`src/rtl/irq_pkg.sv`:
```
// Shared definitions for the interrupt front end: line count, FSM state
// encoding and the fixed-priority winner encoder.
package irq_pkg;

    localparam int NUM_IRQ = 4;
    localparam int IDX_W   = $clog2(NUM_IRQ);

    localparam logic [1:0] S_IDLE  = 2'd0;
    localparam logic [1:0] S_ISSUE = 2'd1;
    localparam logic [1:0] S_HOLD  = 2'd2;

    typedef enum logic [1:0] {
        ST_IDLE  = S_IDLE,
        ST_ISSUE = S_ISSUE,
        ST_HOLD  = S_HOLD
    } irq_state_e;

    typedef struct packed {
        logic             valid;
        logic [IDX_W-1:0] idx;
    } prio_t;

    // Lowest-numbered set bit wins (bit0 > bit1 > bit2 > bit3).
    function automatic prio_t prio_enc(input logic [NUM_IRQ-1:0] req);
        prio_t r;
        r = '0;
        for (int i = NUM_IRQ - 1; i >= 0; i--) begin
            if (req[i]) begin
                r.valid = 1'b1;
                r.idx   = IDX_W'(i);
            end
        end
        return r;
    endfunction

endpackage

```
`src/rtl/irq_sync_edge.sv`:
```
// One request line: 2-FF synchronizer, optional debounce filter and
// rising-edge detector. Debounce is built only when IRQ_DEBOUNCE_EN is defined.
// All history resets to "high" so a line that is high while reset is
// released can never look like a fresh rising edge.
module irq_sync_edge #(
    parameter int DEB_CYCLES = 4
) (
    input  logic clk,
    input  logic reset,
    input  logic async_in,
    output logic rise
);

    logic s1_q, s1_d;
    logic s2_q, s2_d;
    logic prev_q, prev_d;
    logic level;

`ifdef IRQ_DEBOUNCE_EN
    localparam int DW = (DEB_CYCLES > 1) ? $clog2(DEB_CYCLES) : 1;

    logic          filt_q, filt_d;
    logic [DW-1:0] dcnt_q, dcnt_d;

    // Filtered level follows the synchronized level only after DEB_CYCLES
    // consecutive samples that differ from it.
    always_comb begin
        filt_d = filt_q;
        dcnt_d = '0;
        if (s2_q != filt_q) begin
            if (dcnt_q == DW'(DEB_CYCLES - 1)) begin
                filt_d = s2_q;
            end else begin
                dcnt_d = dcnt_q + 1'b1;
            end
        end
    end

    // Debounce state registers.
    always_ff @(posedge clk) begin
        if (!reset) begin
            filt_q <= 1'b1;
            dcnt_q <= '0;
        end else begin
            filt_q <= filt_d;
            dcnt_q <= dcnt_d;
        end
    end

    assign level = filt_q;
`else
    logic unused_deb;
    assign unused_deb = (DEB_CYCLES > 0);
    assign level      = s2_q;
`endif

    // Next values of the synchronizer chain and edge history.
    always_comb begin
        s1_d   = async_in;
        s2_d   = s1_q;
        prev_d = level;
    end

    // Synchronizer and previous-level registers.
    always_ff @(posedge clk) begin
        if (!reset) begin
            s1_q   <= 1'b1;
            s2_q   <= 1'b1;
            prev_q <= 1'b1;
        end else begin
            s1_q   <= s1_d;
            s2_q   <= s2_d;
            prev_q <= prev_d;
        end
    end

    assign rise = level & ~prev_q;

endmodule

```
`src/rtl/irq_ctrl.sv`:
```
// Interrupt front end for the single-cycle cpu. Latches rising edges of four
// async request lines as pending and issues one-cycle ie pulses one at a time
// by fixed priority, with HOLDOFF idle cycles after each pulse.
// Optional feature macro: IRQ_DEBOUNCE_EN (per-line debounce, DEB_CYCLES).
// Handshake: there is none back from the cpu; an ie pulse is the whole
// transaction and the hold-off gap gives the cpu time to take its vector.
module irq_ctrl
    import irq_pkg::*;
#(
    parameter int HOLDOFF    = 4,
    parameter int DEB_CYCLES = 4
) (
    input  logic               clk,
    input  logic               reset,
    input  logic [NUM_IRQ-1:0] irq_in,
    input  logic               mask_we,
    input  logic [NUM_IRQ-1:0] mask_in,
    input  logic               ov_clr,
    output logic               ie1,
    output logic               ie2,
    output logic               ie3,
    output logic               ie4,
    output logic [NUM_IRQ-1:0] pending,
    output logic [NUM_IRQ-1:0] overrun,
    output logic               busy,
    output logic [1:0]         state_dbg
);

    localparam int CW = (HOLDOFF > 1) ? $clog2(HOLDOFF) : 1;

    logic [NUM_IRQ-1:0] rise;
    logic [NUM_IRQ-1:0] mask_q, mask_d;
    logic [NUM_IRQ-1:0] pend_q, pend_d;
    logic [NUM_IRQ-1:0] ov_q, ov_d;
    logic [NUM_IRQ-1:0] issued;
    irq_state_e         state_q, state_d;
    logic [IDX_W-1:0]   winner_q, winner_d;
    logic [CW-1:0]      cnt_q, cnt_d;
    prio_t              pr;

    for (genvar g = 0; g < NUM_IRQ; g++) begin : g_line
        irq_sync_edge #(
            .DEB_CYCLES(DEB_CYCLES)
        ) u_sync_edge (
            .clk      (clk),
            .reset    (reset),
            .async_in (irq_in[g]),
            .rise     (rise[g])
        );
    end

    // Mask, pending and overrun next-state. The new mask applies in the same
    // edge, so newly masked lines drop pending and their edges are discarded.
    always_comb begin
        mask_d = mask_we ? mask_in : mask_q;
        issued = (state_q == ST_ISSUE) ? (NUM_IRQ'(1) << winner_q) : '0;
        pend_d = (pend_q & ~issued & ~mask_d) | (rise & ~mask_d);
        ov_d   = (ov_q & ~{NUM_IRQ{ov_clr}}) | (rise & ~mask_d & pend_q & ~issued);
    end

    // FSM next-state: pick a winner in IDLE, pulse in ISSUE, count out HOLD.
    always_comb begin
        state_d  = state_q;
        winner_d = winner_q;
        cnt_d    = cnt_q;
        pr       = prio_enc(pend_q & ~mask_q);
        case (state_q)
            ST_IDLE: begin
                if (pr.valid) begin
                    state_d  = ST_ISSUE;
                    winner_d = pr.idx;
                end
            end
            ST_ISSUE: begin
                cnt_d   = CW'(HOLDOFF - 1);
                state_d = ST_HOLD;
            end
            ST_HOLD: begin
                if (cnt_q == '0) begin
                    state_d = ST_IDLE;
                end else begin
                    cnt_d = cnt_q - 1'b1;
                end
            end
            default: state_d = ST_IDLE;
        endcase
    end

    // All controller state registers.
    always_ff @(posedge clk) begin
        if (!reset) begin
            mask_q   <= '0;
            pend_q   <= '0;
            ov_q     <= '0;
            state_q  <= ST_IDLE;
            winner_q <= '0;
            cnt_q    <= '0;
        end else begin
            mask_q   <= mask_d;
            pend_q   <= pend_d;
            ov_q     <= ov_d;
            state_q  <= state_d;
            winner_q <= winner_d;
            cnt_q    <= cnt_d;
        end
    end

    assign ie1       = issued[0];
    assign ie2       = issued[1];
    assign ie3       = issued[2];
    assign ie4       = issued[3];
    assign pending   = pend_q;
    assign overrun   = ov_q;
    assign busy      = (state_q != ST_IDLE);
    assign state_dbg = state_q;

endmodule

```
`config.mk`:
```
export PLATFORM = asap7
export DESIGN_NAME = irq_ctrl
export DESIGN_NICKNAME = d
export VERILOG_FILES = /design/src/rtl/irq_pkg.sv /design/src/rtl/irq_sync_edge.sv /design/src/rtl/irq_ctrl.sv
export SDC_FILE = /design/constraint.sdc
export NUM_CORES = 1
export LEC_CHECK = 0
export BUFFER_PORTS_ARGS = -buffer_cell BUFx4_ASAP7_75t_R
export CORE_MARGIN = 1
export CORE_UTILIZATION = 50
export CORNER = BC
export CTS_BUF_LIST = BUFx8_ASAP7_75t_R
export DETAILED_ROUTE_END_ITERATION = 16
export GPL_ROUTABILITY_DRIVEN = 0
export GPL_TIMING_DRIVEN = 1
export MAX_ROUTING_LAYER = M5
export PLACE_DENSITY_LB_ADDON = 0.3
export SLEW_MARGIN = 0
export SYNTH_ARGS = -nofsm -noshare
export SYNTH_HDL_FRONTEND = slang
export SYNTH_HIERARCHICAL = 1
export SYNTH_MINIMUM_KEEP_SIZE = 0
export SYNTH_SLANG_ARGS = --single-unit
```
`constraint.sdc`:
```
# times in ps, capacitances in fF
create_clock -name clk -period 150 [get_ports clk]
set_input_delay 7.5 -clock clk [delete_from_list [all_inputs] [get_ports clk]]
set_output_delay 7.5 -clock clk [all_outputs]
set_load 0.5 [all_outputs]
```
==> results.json, run 1 <==
{
  "root_buffer": "BUFx8",
  "clk_pin_slew_worst_paths_ps": 10,
  "clock_latency_ps": 35,
  "fp.coreArea_um2": 33.37,
  "fin_skew_ps": 1.414,
  "grt_max_degree": 31,
  "path_max_fanout": 7,
  "path_class": "flip-flop to output pin",
  "io_pins": 27,
  "finalNonFillerCells": 227,
  "tightest_slew_ps": 51.86,
  "fmax_ghz": 6.670,
  "max_stage_delay_ps": 38,
  "die_w_um": 7.942,
  "cts_buffers": 5,
  "die_y_um": 7.942,
  "syn_avg_cell_area_um2": 0.1348,
  "antenna_left": 0,
  "finalCriticalPeriod_ps": 149.9,
  "max-clock-path-buffers": 2,
  "finalCritPeriodShare_pct": 99.94,
  "yosys_warnings": 36,
  "p_per_area_nw_per_um2": 26850,
  "grt-ovfl-total": 0,
  "synth-seq-cells": 30,
  "start_util_pct": 52.90,
  "hpwl_um": 227.6,
  "syn_area_um2": 17.66,
  "syn-num-nets": 143,
  "ys_types": 27,
  "hold_viol_final": 0,
  "first_pass_iters": 3,
  "m2Wirelength_um": 124,
  "worst_hold_path_type": "input pin to flip-flop",
  "final_common_cell": "DFFHQNx1",
  "start_kind": "flip-flop",
  "hold_depth": 4,
  "worst_ir_drop_vdd_mv": 19.37,
  "cts_tree": "done",
  "ys_async_sr_fraction_pct": 0,
  "r2r_setup_slack_ps": 6,
  "slowest_stage": "DFFHQNx1",
  "required_ps": 143,
  "end_kind": "output pin",
  "seq_area_frac_synth_pct": 49.55,
  "drv_slew": 0,
  "cp.arrival_ps": 142,
  "syn_to_final_growth_pct": 37.33,
  "drt_iter0_markers": 28,
  "r2r_cells": 5,
  "vias": 1239,
  "final_cell_mix": "29 x DFFHQNx1, 23 x INVx1, 22 x BUFx4",
  "rsz0062_at_grt": "yes",
  "portBuffers": 26,
  "wl_m3_um": 146,
  "htreeDepth": 2,
  "rows": 21,
  "netlist_instances": 131,
  "totalWireLength_um": 313,
  "max-cap-violations": 0,
  "dr_wl_m4_um": 28,
  "power.total_uw": 651.1,
  "slew_headroom_pct": 83.79,
  "drcViolationCount": 0,
  "status": "complete, no violations",
  "placed_cells": 197,
  "first_global_vias": 1274,
  "finalSetupViolations": 0,
  "die-area_um2": 63.08,
  "drive_above_1_share_pct": 47.03,
  "track_usage_pct": 9.155,
  "grt_pass1_wl_um": 532,
  "ys.flop_type": "DFFHQNx1",
  "nets": 197,
  "cts.sinks": 30,
  "p_leak_nw": 16.87,
  "wire_per_inst_um": 1.379,
  "antenna_cells": 0,
  "avgViaCountPerCell": 5.458,
  "crit_chain": "BUFx6f -> INVx4 -> OR4x1 -> INVx1 -> BUFx4f"
}
cell usage after synthesis, types with 2 or more instances:
cell type	count	area [um^2]
AND2x2	2	0.1750
INVx2	4	0.2333
AO22x1	2	0.2624
NAND2x1	17	1.487
AND2x4	4	0.5832
AND3x1	6	0.5249
NOR2x1	8	0.6998
DFFHQNx1	30	8.748
INVx1	21	0.9185
AO32x1	4	0.4666
AND4x2	4	0.4666
OA21x2	5	0.5103
BUFx2	2	0.1458
AO21x1	4	0.3499
OA211x2	6	0.6998
state kept, by name, indices dropped and copies added (netlist names):
signal                     cells
cnt_q                          2
g_line.u_sync_edge/prev_q      4
g_line.u_sync_edge/level       4
g_line.u_sync_edge/s1_q        4
state_dbg                      2
overrun                        4
winner_q                       2
mask_q                         4
pending                        4
layer usage:
| metal | track usage (%) | vias up | part of all wire (%) |
|---|---|---|---|
| M7 | - | - | 0 |
| M4 | 4.132 | 14 | 8.9 |
| M3 | 13.71 | 55 | 47 |
| M1 | - | 530 | - |
| M6 | - | 0 | 0 |
| M5 | 2.857 | 0 | 4.2 |
| M2 | 13.77 | 640 | 40 |
stage by stage:
stage          TNS (ps)  setup slack (ps)  util [%]  cell area, um^2  hold WS, ps
2_1_floorplan         0             8.665         -            17.66        2.338
3_3_place_gp          0             9.585     64.09            21.39        24.44
3_5_place_dp          0             7.553     64.09            21.39        24.81
4_1_cts         -0.6088           -0.6088     71.47            23.85        3.967
5_1_grt          -4.062            -4.062     72.65            24.25        4.731
6_report              0           0.08506     72.65            24.25        4.174
final cells by class:
cell class,instances,area [um^2]
Clock buffer,5,0.8748
Tap cell,42,1.225
Fill cell,182,9.127
Clock inverter,2,0.08748
Multi-Input combinational cell,70,7.188
Sequential cell,30,8.763
Timing Repair Buffer,51,4.768
Inverter,27,1.341
worst paths after layout:
| check | endpoint | startpoint |
|---|---|---|
| worst max-delay path | ie4 | state_dbg[1] |
| worst min-delay path | mask_q[1] | mask_in[1] |
| worst max register to register | state_dbg[1] | state_dbg[0] |
| worst min register to register | g_line[2].u_sync_edge/level | g_line[2].u_sync_edge/s1_q |
report_power, final:
group	internal (mW)	switching, mW	total [mW]
Clock	0.154	0.101	0.254
Sequential	0.315	0.00811	0.323
Combinational	0.0416	0.0321	0.0737
Total	0.510	0.141	0.651
kinds of logic after synthesis:
kind of cell               after synthesis  share of synthesized area [%]
buffers and inverters                   31                          9.744
DFF                                     30                          49.55
adders and majority gates                1                         0.7432
AOI/OAI and AO/OA                       23                          14.45
and+or+nand+nor                         46                          25.52
critical path: cells and delay by family (launching register included):
| family | cells | cell delay [ps] |
|---|---|---|
| flops | 1 | 38 |
| simple gates | 1 | 25 |
| buf+inv | 4 | 43 |
timing repair:
item	4_1_cts	5_1_grt
resized for setup	2	3
cloned	0	0
pin swaps	1	2
hold endpoints to repair	11	0
setup buffers	6	4
hold buffers	13	0
endpoints found under the setup margin	4	4
No activity file was read; power rests on OpenSTA's default activity.
==> run 2, diff against run 1 <==
--- a/config.mk
+++ b/config.mk
@@ -7,7 +7,7 @@
 export LEC_CHECK = 0
 export BUFFER_PORTS_ARGS = -buffer_cell BUFx4_ASAP7_75t_R
 export CORE_MARGIN = 1
-export CORE_UTILIZATION = 50
+export CORE_UTILIZATION = 25
 export CORNER = BC
 export CTS_BUF_LIST = BUFx8_ASAP7_75t_R
 export DETAILED_ROUTE_END_ITERATION = 16
==> run 2 against run 1 <==
The flow now finishes with violations (negative setup slack). Sequential cell count unchanged. Critical path depth unchanged. Wire length down 0.64%. Hold slack worse by 0.51 ps. Largest power group unchanged. Global-route usage down 4.3 points. Register-to-register slack better by 2 ps. First-iteration DRC count down 50%. Largest cell class unchanged. Critical endpoint unchanged. Via count down 1.5%.
==> results.json, run 2 (same netlist as run 1, synthesis figures left out) <==
{
  "timing.final.ws_setup_ps": -1.124,
  "p_leak_nw": 16.85,
  "layout.area.seq_um2": 8.777,
  "wire_per_inst_um": 1.269,
  "cts_tree": "done",
  "grt_pass1_wl_um": 506,
  "slew_headroom_pct": 81.72,
  "dr_wl_m4_um": 27,
  "drive_above_1_share_pct": 48.65,
  "regToRegEndpoint": "cnt_q[0]",
  "worst_hold_path_type": "input pin to flip-flop",
  "wl_m3_um": 127,
  "drcViolationCount": 0,
  "fillers": 343,
  "min_to": "overrun[0]",
  "die-area_um2": 108.2,
  "io_pins": 27,
  "finalCriticalPeriod_ps": 151.1,
  "cp.arrival_ps": 144,
  "die_y_um": 10.40,
  "grt_max_degree": 31,
  "hold_start": "ov_clr",
  "vias": 1221,
  "final_common_cell": "DFFHQNx1",
  "hpwl_um": 228.6,
  "totalWireLength_um": 311,
  "hold_depth": 3,
  "fmax_ghz": 6.617,
  "rsz0062_at_grt": "yes",
  "cts.sinks": 30,
  "drt_iter0_markers": 14,
  "start_util_pct": 26.04,
  "status": "finished, violations left",
  "r2r_cells": 5,
  "first_global_vias": 1116,
  "path_class": "flip-flop to output pin",
  "nets": 196,
  "tns_ps": -1.124,
  "grt-ovfl-total": 0,
  "failed_checks": "negative setup slack",
  "clk_pin_slew_worst_paths_ps": 11,
  "htreeDepth": 2,
  "max-clock-path-buffers": 2,
  "die_w_um": 10.40,
  "track_usage_pct": 4.865,
  "required_ps": 143,
  "syn_to_final_growth_pct": 40.47,
  "multi_input_area_um2": 7.188,
  "hold_ws_ps": 3.666,
  "end_kind": "output pin",
  "final_cell_mix": "28 x DFFHQNx1, 22 x BUFx4, 21 x INVx1",
  "cts_buffers": 5,
  "fin_skew_ps": 1.407,
  "start_kind": "flip-flop",
  "antenna_cells": 0,
  "avgViaCountPerCell": 4.984,
  "r2r_setup_slack_ps": 8,
  "worst_ir_drop_vdd_mv": 5.270,
  "antenna_left": 0,
  "highest_layer": "M5",
  "hold_viol_final": 0,
  "clock_latency_ps": 35,
  "fp.coreArea_um2": 67.80,
  "portBuffers": 26,
  "max-cap-violations": 0,
  "m2Wirelength_um": 146,
  "first_pass_iters": 2,
  "finalCritPeriodShare_pct": 100.7,
  "p_per_area_nw_per_um2": 26990,
  "finalSetupViolations": 1,
  "path_max_fanout": 7,
  "root_buffer": "BUFx8",
  "timing.rr.start": "state_dbg[0]",
  "rows": 30,
  "tightest_slew_ps": 58.49,
  "drv_slew": 0
}
==> run 2: changes by cell type in the layout (fill, tap and decap cells not counted), sizes merged <==
cell	before	now
BUF	56	55
INV	29	30
==> run 2: stage by stage <==
step	setup WS [ps]	total power, mW	std cells	instance area [um^2]	utilization, %
after global placement	8.918	0.3933	215	21.91	32.32
after global routing	-5.489	0.6856	245	24.80	36.58
after floorplan	8.665	0.3718	131	17.66	-
after CTS	-1.070	0.6731	245	24.77	36.54
after detailed placement	8.149	0.3933	215	21.91	32.32
final	-1.124	0.6693	245	24.80	36.58
==> run 2: worst max-delay path: stages, from the launching register on <==
cell	delay, ps
DFFHQNx1	39
BUFx6f	17
INVx4	5
OR4x1	26
INVx1	9
BUFx4f	12
==> run 2: area by class of cell <==
class	instances	share of cell area (%)
flip-flops and latches	30	35.39
multi-input cells	70	28.98
repair buffers	50	18.87
well taps	60	7.055
inverters	27	5.409
clock buffers	5	3.527
clock inverters	3	0.7643
==> run 2: routing by layer <==
layer,global-route usage [%],up-vias
M7,-,-
M6,-,0
M5,1.460,0
M4,2.328,12
M3,5.994,52
M2,8.793,628
M1,-,529
==> run 2: how the worst max path moves through the flow <==
stage | cells past startpoint | end | slack [ps] | startpoint
final | 5 | ie4 | -1 | state_dbg[1]
after global routing | 5 | ie4 | -5 | state_dbg[1]
after CTS | 5 | ie4 | -1 | state_dbg[1]
after detailed placement | 4 | cnt_q[0] | 8 | state_dbg[0]
after global placement | 4 | cnt_q[0] | 9 | state_dbg[0]
after floorplan | 4 | cnt_q[0] | 9 | state_dbg[0]
==> run 2: power by group <==
part | internal [mW] | switching, mW | leakage [nW]
clock network | 0.158 | 0.116 | 0.875
logic | 0.0411 | 0.0312 | 11.3
registers | 0.315 | 0.00814 | 4.63
==> run 2: timing repair <==
item	4_1_cts	5_1_grt
endpoints found under the setup margin	4	4
gates resized for setup	4	2
pin swaps	4	0
hold endpoints to repair	12	0
setup buffers	9	0
hold buffers	13	0
